==> config.mk <==
export PLATFORM = asap7
export DESIGN_NAME = sw_alloc_rr_flat
export DESIGN_NICKNAME = d
export VERILOG_FILES = /design/src/rtl/sw_alloc_rr_if.sv /design/src/rtl/sw_alloc_rr.sv /design/src/flat_wrapper.sv
export SDC_FILE = /design/constraint.sdc
export NUM_CORES = 1
export LEC_CHECK = 0
export BUFFER_PORTS_ARGS = -buffer_cell BUFx4_ASAP7_75t_R
export CAP_MARGIN = 20
export CORE_ASPECT_RATIO = 1.2
export CORE_MARGIN = 1
export CORE_UTILIZATION = 45
export CORNER = TC
export CTS_CLUSTER_DIAMETER = 10
export DETAILED_ROUTE_END_ITERATION = 7
export PLACE_DENSITY = 0.63
export SLEW_MARGIN = 5
export SYNTH_ARGS = -nofsm -noshare
export SYNTH_HDL_FRONTEND = slang
export SYNTH_SLANG_ARGS = --single-unit
==> constraint.sdc <==
# times in ps, capacitances in fF
create_clock -name clk -period 550 [get_ports clk]
set_clock_uncertainty 20 [all_clocks]
set_input_delay 55 -clock clk [delete_from_list [all_inputs] [get_ports clk]]
set_output_delay 55 -clock clk [all_outputs]
set_load 0.5 [all_outputs]
==> src/rtl/sw_alloc_rr_if.sv <==
// sw_alloc_rr_if
// Bundles the request, credit and grant signals that pass between the
// input FIFOs / route computation and the switch allocator.
//
// Signals:
//   req_valid  [N_PORTS]        input i has a flit at its FIFO head
//   req_dest   [N_PORTS*SEL_W]  encoded destination per input (0 / >N_PORTS = none)
//   req_tail   [N_PORTS]        head flit of input i is a tail flit
//   credit_ret [N_PORTS]        output o's downstream freed one slot
//   sel        [N_PORTS*SEL_W]  per-output encoded granted input (i+1) or 0
//   pop        [N_PORTS]        input i dequeues at this clock edge
//   credit_err                  sticky credit overflow flag
//
// Modports:
//   master : router side (drives requests and credits, sees grants)
//   slave  : allocator side
interface sw_alloc_rr_if #(
  parameter int N_PORTS = 5,
  parameter int SEL_W   = $clog2(N_PORTS + 1)
);
  logic [N_PORTS-1:0]       req_valid;
  logic [N_PORTS*SEL_W-1:0] req_dest;
  logic [N_PORTS-1:0]       req_tail;
  logic [N_PORTS-1:0]       credit_ret;
  logic [N_PORTS*SEL_W-1:0] sel;
  logic [N_PORTS-1:0]       pop;
  logic                     credit_err;

  modport master (
    output req_valid, req_dest, req_tail, credit_ret,
    input  sel, pop, credit_err
  );

  modport slave (
    input  req_valid, req_dest, req_tail, credit_ret,
    output sel, pop, credit_err
  );
endinterface

==> src/rtl/sw_alloc_rr.sv <==
// sw_alloc_rr
// Stateful switch allocator for the router crossbar. Each cycle every output
// picks at most one requesting input (round-robin, or the wormhole owner
// while a packet is in flight), provided it still holds a downstream credit.
// Grants drive the crossbar select and the input FIFO pop strobes in the same
// cycle; per-output lock, owner, round-robin pointer and credit counter update
// on the following clock edge.
//
// Ports:
//   clk  : single clock, all state updates on the rising edge
//   rst  : synchronous, active-high reset
//   bus  : sw_alloc_rr_if.slave (requests, credits, sel, pop, credit_err)
module sw_alloc_rr #(
  parameter int N_PORTS = 5,
  parameter int SEL_W   = $clog2(N_PORTS + 1),
  parameter int CREDITS = 4,
  parameter int CNT_W   = $clog2(CREDITS + 1)
) (
  input  logic         clk,
  input  logic         rst,
  sw_alloc_rr_if.slave bus
);

  localparam int                IDX_W      = $clog2(N_PORTS);
  localparam logic [CNT_W-1:0]  CREDIT_MAX = CNT_W'(CREDITS);
  localparam logic [IDX_W:0]    PORTS_EXT  = (IDX_W + 1)'(N_PORTS);
  localparam logic [IDX_W-1:0]  LAST_IDX   = IDX_W'(N_PORTS - 1);

  // Per-output registered state
  logic [N_PORTS-1:0] lock;
  logic [IDX_W-1:0]   owner  [N_PORTS];
  logic [IDX_W-1:0]   rr_ptr [N_PORTS];
  logic [CNT_W-1:0]   credit [N_PORTS];
  logic               credit_err_q;

  // req_mat[o][i]: input i currently requests output o
  logic [N_PORTS-1:0] req_mat [N_PORTS];
  logic [N_PORTS-1:0] grant;
  logic [IDX_W-1:0]   grant_idx [N_PORTS];
  logic [IDX_W:0]     scan_pos;

  // Decode each input's destination code into a one-hot request per output.
  // Code 0 and codes above N_PORTS never match any output.
  always_comb begin
    for (int o = 0; o < N_PORTS; o++) begin
      req_mat[o] = '0;
      for (int i = 0; i < N_PORTS; i++) begin
        req_mat[o][i] = bus.req_valid[i] &&
                        (bus.req_dest[i*SEL_W +: SEL_W] == SEL_W'(o + 1));
      end
    end
  end

  // Pick one candidate per output. A locked output only considers its owner;
  // an unlocked one scans from rr_ptr upward with wrap. The scan runs from the
  // farthest offset down to offset 0 so the nearest requester is written last
  // and wins without needing an early exit. No credit means no grant.
  always_comb begin
    scan_pos = '0;
    for (int o = 0; o < N_PORTS; o++) begin
      grant[o]     = 1'b0;
      grant_idx[o] = '0;
      if (lock[o]) begin
        grant_idx[o] = owner[o];
        grant[o]     = req_mat[o][owner[o]];
      end else begin
        for (int k = N_PORTS - 1; k >= 0; k--) begin
          scan_pos = {1'b0, rr_ptr[o]} + (IDX_W + 1)'(k);
          if (scan_pos >= PORTS_EXT) begin
            scan_pos = scan_pos - PORTS_EXT;
          end
          if (req_mat[o][scan_pos[IDX_W-1:0]]) begin
            grant[o]     = 1'b1;
            grant_idx[o] = scan_pos[IDX_W-1:0];
          end
        end
      end
      if (credit[o] == '0) begin
        grant[o] = 1'b0;
      end
    end
  end

  // Drive crossbar selects and FIFO pops from the grants. Both are forced
  // idle while reset is asserted, whatever the stale state says.
  always_comb begin
    bus.sel = '0;
    bus.pop = '0;
    if (!rst) begin
      for (int o = 0; o < N_PORTS; o++) begin
        if (grant[o]) begin
          bus.sel[o*SEL_W +: SEL_W] = SEL_W'(grant_idx[o]) + SEL_W'(1);
          bus.pop[grant_idx[o]]     = 1'b1;
        end
      end
    end
  end

  assign bus.credit_err = credit_err_q;

  // State update. A non-tail grant locks the output to that input; a tail
  // grant releases the lock and moves the pointer just past the winner so it
  // gets lowest priority next time. Credits go down on a grant and up on a
  // return; both together cancel. A return into a full counter is dropped
  // and flagged.
  always_ff @(posedge clk) begin
    if (rst) begin
      for (int o = 0; o < N_PORTS; o++) begin
        lock[o]   <= 1'b0;
        owner[o]  <= '0;
        rr_ptr[o] <= '0;
        credit[o] <= CREDIT_MAX;
      end
      credit_err_q <= 1'b0;
    end else begin
      for (int o = 0; o < N_PORTS; o++) begin
        if (grant[o]) begin
          if (bus.req_tail[grant_idx[o]]) begin
            lock[o]   <= 1'b0;
            rr_ptr[o] <= (grant_idx[o] == LAST_IDX) ? '0
                                                   : grant_idx[o] + IDX_W'(1);
          end else begin
            lock[o]  <= 1'b1;
            owner[o] <= grant_idx[o];
          end
        end

        if (grant[o] && !bus.credit_ret[o]) begin
          credit[o] <= credit[o] - CNT_W'(1);
        end else if (!grant[o] && bus.credit_ret[o]) begin
          if (credit[o] == CREDIT_MAX) begin
            credit_err_q <= 1'b1;
          end else begin
            credit[o] <= credit[o] + CNT_W'(1);
          end
        end
      end
    end
  end

endmodule

==> src/flat_wrapper.sv <==
// flat-port wrapper written by rule: the top's interface ports become plain ports
module sw_alloc_rr_flat 
#(
  parameter int N_PORTS = 5,
  parameter int SEL_W   = $clog2(N_PORTS + 1),
  parameter int CREDITS = 4,
  parameter int CNT_W   = $clog2(CREDITS + 1)
)
  (clk, rst, bus_req_valid, bus_req_dest, bus_req_tail, bus_credit_ret, bus_sel, bus_pop, bus_credit_err);
  sw_alloc_rr_if #(.N_PORTS(N_PORTS), .SEL_W(SEL_W)) bus_i ();
  input  logic clk;
  input  logic rst;
  input wire logic [$bits(bus_i.req_valid)-1:0] bus_req_valid;
  input wire logic [$bits(bus_i.req_dest)-1:0] bus_req_dest;
  input wire logic [$bits(bus_i.req_tail)-1:0] bus_req_tail;
  input wire logic [$bits(bus_i.credit_ret)-1:0] bus_credit_ret;
  output wire logic [$bits(bus_i.sel)-1:0] bus_sel;
  output wire logic [$bits(bus_i.pop)-1:0] bus_pop;
  output wire logic [$bits(bus_i.credit_err)-1:0] bus_credit_err;
  assign bus_i.req_valid = bus_req_valid;
  assign bus_i.req_dest = bus_req_dest;
  assign bus_i.req_tail = bus_req_tail;
  assign bus_i.credit_ret = bus_credit_ret;
  assign bus_sel = bus_i.sel;
  assign bus_pop = bus_i.pop;
  assign bus_credit_err = bus_i.credit_err;
  sw_alloc_rr #(.N_PORTS(N_PORTS), .SEL_W(SEL_W), .CREDITS(CREDITS), .CNT_W(CNT_W)) u_core (.clk(clk), .rst(rst), .bus(bus_i));
endmodule
; Yosys cells after proc, flatten, opt, wreduce, memory -nomap -nowiden
; Memory sizes are Yosys's and may differ from the RTL's.
; Cells that the tools add are included.
; W data, S select, Z words.
[word_totals]
inputBits = 32
wordCells = 582
register_bits = 6
out_inout_bits = 21
memories = 3
ramBits = 45
[memory_table]
columns = memory, words, width, rd, rd_ports_with_merged_regs, wr, line
row1 = u_core.credit, 5, 3, 5, 0, 5, sw_alloc_rr.sv:33  ; logic [CNT_W-1:0] credit [N_PORTS];
row2 = u_core.owner, 5, 3, 5, 0, 5, sw_alloc_rr.sv:31  ; logic [IDX_W-1:0] owner [N_PORTS];
row3 = u_core.rr_ptr, 5, 3, 5, 0, 5, sw_alloc_rr.sv:32  ; logic [IDX_W-1:0] rr_ptr [N_PORTS];
[op_classes]
magnitude_cmp = 65
n_addsub = 60
n_mux = 334
n_bitwise = 24
n_eq_ne = 35
n_reduce_logical = 55
[op_table]
columns = operator, count
row1 = $mux W3, 110
row2 = $mux W1, 173
row3 = $lt A3 B4 Y1 const B, 35
row4 = $bmux W1 S3, 35
row5 = $ge A4 B3 Y1 const B, 20
row6 = $sub A3 B3 Y3 const B, 25
row7 = $eq A3 B3 Y1 const B, 20
row8 = $mux W5, 10
row9 = $add A3 B2 Y4 const B, 10
row10 = $logic_and A1 B1 Y1, 40
row11 = $add A3 B1 Y3 const B, 10
row12 = $eq A3 B2 Y1 const B, 10
row13 = $add A3 B1 Y4 const B, 5
row14 = $add A3 B3 Y4 const B, 5
row15 = $or A1 B1 Y1, 20
row16 = $or A5 B5 Y5, 4
row17 = $demux W1 S3, 5
row18 = $eq A3 B1 Y1 const B, 5
row19 = $ge A3 B1 Y1 const B, 5
row20 = $ge A3 B3 Y1 const B, 5
row21 = $logic_not A3 Y1, 5
row22 = $mux W15, 1
row23 = $sub A3 B1 Y3 const B, 5
row24 = $logic_not A1 Y1, 10

; Logic depth before layout (Yosys ltp)
; An unclocked memory read counts as a cell.
[depth]
ltp_word = 31
depth_mapped = 16
mapped_depth_nobuf = 13

; Worst setup path before layout
; Ideal clock, no wire load.
[synth_path]
path_kind = flip-flop to flip-flop
start = mem u_core.rr_ptr[0][1] (netlist name)
end = mem u_core.rr_ptr[0][3] (netlist name)
stages_incl_launch_ff = 15
t_required_ps = 524.1
path_buffers = 2
arrival_ps = 520.9
setup_ps = 5.9
synth_period_minus_slack_ps = 546.8
slack_ps = 3.2
cell_sequence = DFFHQNx1 -> BUFx3 -> AND2x2 -> OA211x2 -> OR3x1 -> OR3x1 -> AO222x2 -> OA211x2 -> AO31x2 -> OA21x2 -> AO32x1 -> OA21x2 -> OR5x1 -> BUFx6f -> AO22x2
[synth_rtl]
columns = item, line
row1 = "start, declared", sw_alloc_rr.sv:32

==> results.sh <==
export IMPL_r2r_cells=16
export IMPL_yosysTopAreaCell="DFFHQNx1"
export IMPL_stdcell_count=1620
export IMPL_drc=0
export IMPL_place_inst=1513
export IMPL_endpoint="bus_pop[0]"
export IMPL_cts_sinks=51
export IMPL_worstMarginPinSlew_ps=106.1
export IMPL_grt_pass1_wl_um=6083
export IMPL_timing_worst_setup_path_type="register to output pin"
export IMPL_path_clk_slew_ps=32
export IMPL_io_buffers=52
export IMPL_synth_ff_type="DFFHQNx1"
export IMPL_violations="setup timing"
export IMPL_nets=1515
export IMPL_whs_ps=5.511
export IMPL_gp_congestion=0.6380
export IMPL_fin_crit_sh_pct=109.2
export IMPL_power_density_nw_per_um2=14100
export IMPL_synth_distinct_cells=51
export IMPL_route_antenna_remaining_nets=0
export IMPL_start_util_pct=45.79
export IMPL_drtIter0Drc=364
export IMPL_slowest_delay_ps=85
export IMPL_ios=53
export IMPL_clockBufferDepth=2
export IMPL_cts_buffers=5
export IMPL_die_x_um=17.76
export IMPL_reg2reg_to="u_core.rr_ptr[0][13]"
export IMPL_m3_wirelength_um=2038
export IMPL_final_max_slew_viol_count=0
export IMPL_slew_headroom_pct=66.84
export IMPL_drtPass1Iterations=4
export IMPL_wire_per_inst_um=2.514
export IMPL_syn2layout_area_growth_pct=26.41
export IMPL_drive_gt1_share_pct=48.58
export IMPL_post_route_min_period_ps=600.4
export IMPL_die_y_um=20.91
export IMPL_cts_hold_buf=0
export IMPL_setup_ws_ps=-50.41
export IMPL_setup_violations=42
export IMPL_design_area_um2=169.5
export IMPL_hpwlAfterDp_um=3165
export IMPL_r2r_start="u_core.rr_ptr[0][14]"
export IMPL_start_kind="register"
export IMPL_crit_fanout=5
export IMPL_postSynthAreaPerCell_um2=0.1108
export IMPL_yosys_top_cells_count="NAND2x1, INVx1, AND2x2"
export IMPL_gr_usage_all_layers_pct=12.58
export IMPL_wirelength_m2_um=1438
export IMPL_drv_cap=0
export IMPL_cp_data_required_time_ps=475
export IMPL_cp_cell_sequence="BUFx6f -> BUFx6f -> AND5x2 -> OA21x2 -> OR5x2 -> OA211x2 -> AOI21x1 -> OA31x2 -> BUFx6f -> BUFx4f -> NOR2x2 -> AO221x1 -> OA21x2 -> BUFx4"
export IMPL_grt_max_degree=26
export IMPL_grt_pass1_vias=11690
export IMPL_place_area_um2=154.2
export IMPL_hold_viol_final=0
export IMPL_rows=69
export IMPL_yosysSeqAreaShare_pct=11.09
export IMPL_htree_num_levels=2
export IMPL_cts_root_buf="BUFx4"
export IMPL_cts_tree="done"
export IMPL_synth_area_leaders="DFFHQNx1, NAND2x1, AND2x2"
export IMPL_num_vias=13430
export IMPL_crit_path_frequent_cell="BUFx6f"
export IMPL_dr_max_layer_used="M5"
export IMPL_dr_wl_m4_um=472
export IMPL_rrSetupSlack_ps=-35
export IMPL_status="finished with violations"
export IMPL_synth_top_area_share_pct=11.09
export IMPL_crit_path_top_delay_cell="DFFHQNx2"
export IMPL_max_freq_mhz=1666
export IMPL_routed_via_density=8.290
export IMPL_total_power_mw=2.390
export IMPL_yosysMostFrequentCell="NAND2x1"
export IMPL_diodes=0
export IMPL_yosys_warnings=1
export IMPL_synth_fp_nets=1244
export IMPL_synth_cell_area_um2=134.1
export IMPL_routed_wl_um=4072
export IMPL_syn_inst=1210
export IMPL_die_area_um2=371.2
export IMPL_min_path_type="input pin to register"
export IMPL_ys_ff_latch=51
export IMPL_overflow=0
export IMPL_rsz0062_at_grt="true"
export IMPL_vdd_drop_max_uv=7362
export IMPL_synthArstFlopShare_pct=0
export IMPL_p_leak_nw=179.9
export IMPL_worstPathArrival_ps=525
export IMPL_pre_cts_slack_ps=-5.111
export IMPL_core_area_um2=292.8
export IMPL_clock_latency_ps=62
export IMPL_crit_start="u_core.rr_ptr[0][14]"
export IMPL_worst_setup_path_end_kind="output pin"
## layout make-up
cell class                      instances  area (um^2)
Clock buffer                            7        1.064
Clock inverter                          1       0.1021
Inverter                               97        4.651
Sequential cell                        51        14.92
Multi-Input combinational cell        985        110.8
Tap cell                              138        4.024
Fill cell                            1605        123.3
Timing Repair Buffer                  341        33.88
## routing by layer
layer  track usage (%)  up-vias
M1                   -     5062
M2               29.49     7273
M3               26.50     1009
M4               1.972       86
M5               2.622        0
M6                   0        0
M7                   0        -
## sequential cells by signal, summed over array words and instances, names as in the netlist
name,count
u_core.bus.credit_err,1
u_core.owner,15
u_core.credit,15
u_core.lock,5
u_core.rr_ptr,15
## power breakdown
part / switching [mW] / internal [mW]
clock network: 0.0399 / 0.0391
logic: 0.955 / 1.09
registers: 0.0683 / 0.196
## worst max-delay path: cells and delay by family (launching register included)
family	cells	cell delay, ps
AOI/OAI and AO/OA	6	169
and+or+nand+nor	3	94
DFF	1	85
buffers and inverters	5	111
## what timing repair did
action                                  in CTS  in global routing
cloned                                       3                  1
pin swaps                                   70                 79
resized for setup                           87                 42
setup buffers                               65                 33
endpoints found under the setup margin      30                 49
## through the flow
stage / utilization, % / setup TNS [ps]
3_3_place_gp: 52.68 / -13.21
3_5_place_dp: 52.68 / -40.23
4_1_cts: 56.40 / -926.6
6_report: 57.89 / -1157
5_1_grt: 57.89 / -1549
2_1_floorplan: - / 0
## cells by family after synthesis
family | after synthesis | share of synthesized area (%)
adder cells (fa/ha/maj) | 2 | 0.3045
AND/OR/NAND/NOR | 555 | 39.41
flip-flops | 51 | 11.09
XOR/XNOR | 29 | 3.469
AO/OA/AOI/OAI | 399 | 37.28
buffers and inverters | 174 | 8.439
## cells in the final DEF, fill, tap and decap left out, types with 27 or more instances in the layout
| cell type | n |
|---|---|
| AND2x2 | 73 |
| AND3x1 | 56 |
| AND4x1 | 43 |
| AND5x1 | 27 |
| AO21x1 | 79 |
| AOI21x1 | 36 |
| BUFx3 | 240 |
| BUFx4 | 43 |
| BUFx6f | 50 |
| DFFHQNx1 | 48 |
| INVx1 | 78 |
| NAND2x1 | 83 |
| NOR2x1 | 67 |
| OA211x2 | 42 |
| OA21x2 | 68 |
| OAI21x1 | 29 |
| OR2x2 | 31 |
| OR3x1 | 71 |
| OR4x1 | 27 |
## worst min path at each step
stage,start,cells past startpoint,end
after detailed placement,u_core.owner[0][1],1,u_core.owner[0][1]
after global placement,u_core.owner[0][1],1,u_core.owner[0][1]
final,bus_credit_ret[4],3,u_core.credit[4][0]
after CTS,bus_credit_ret[4],3,u_core.credit[4][0]
after global routing,bus_credit_ret[4],3,u_core.credit[4][0]
after floorplan,u_core.owner[0][7],1,u_core.owner[0][7]
Power figures use the tool's default switching activity.
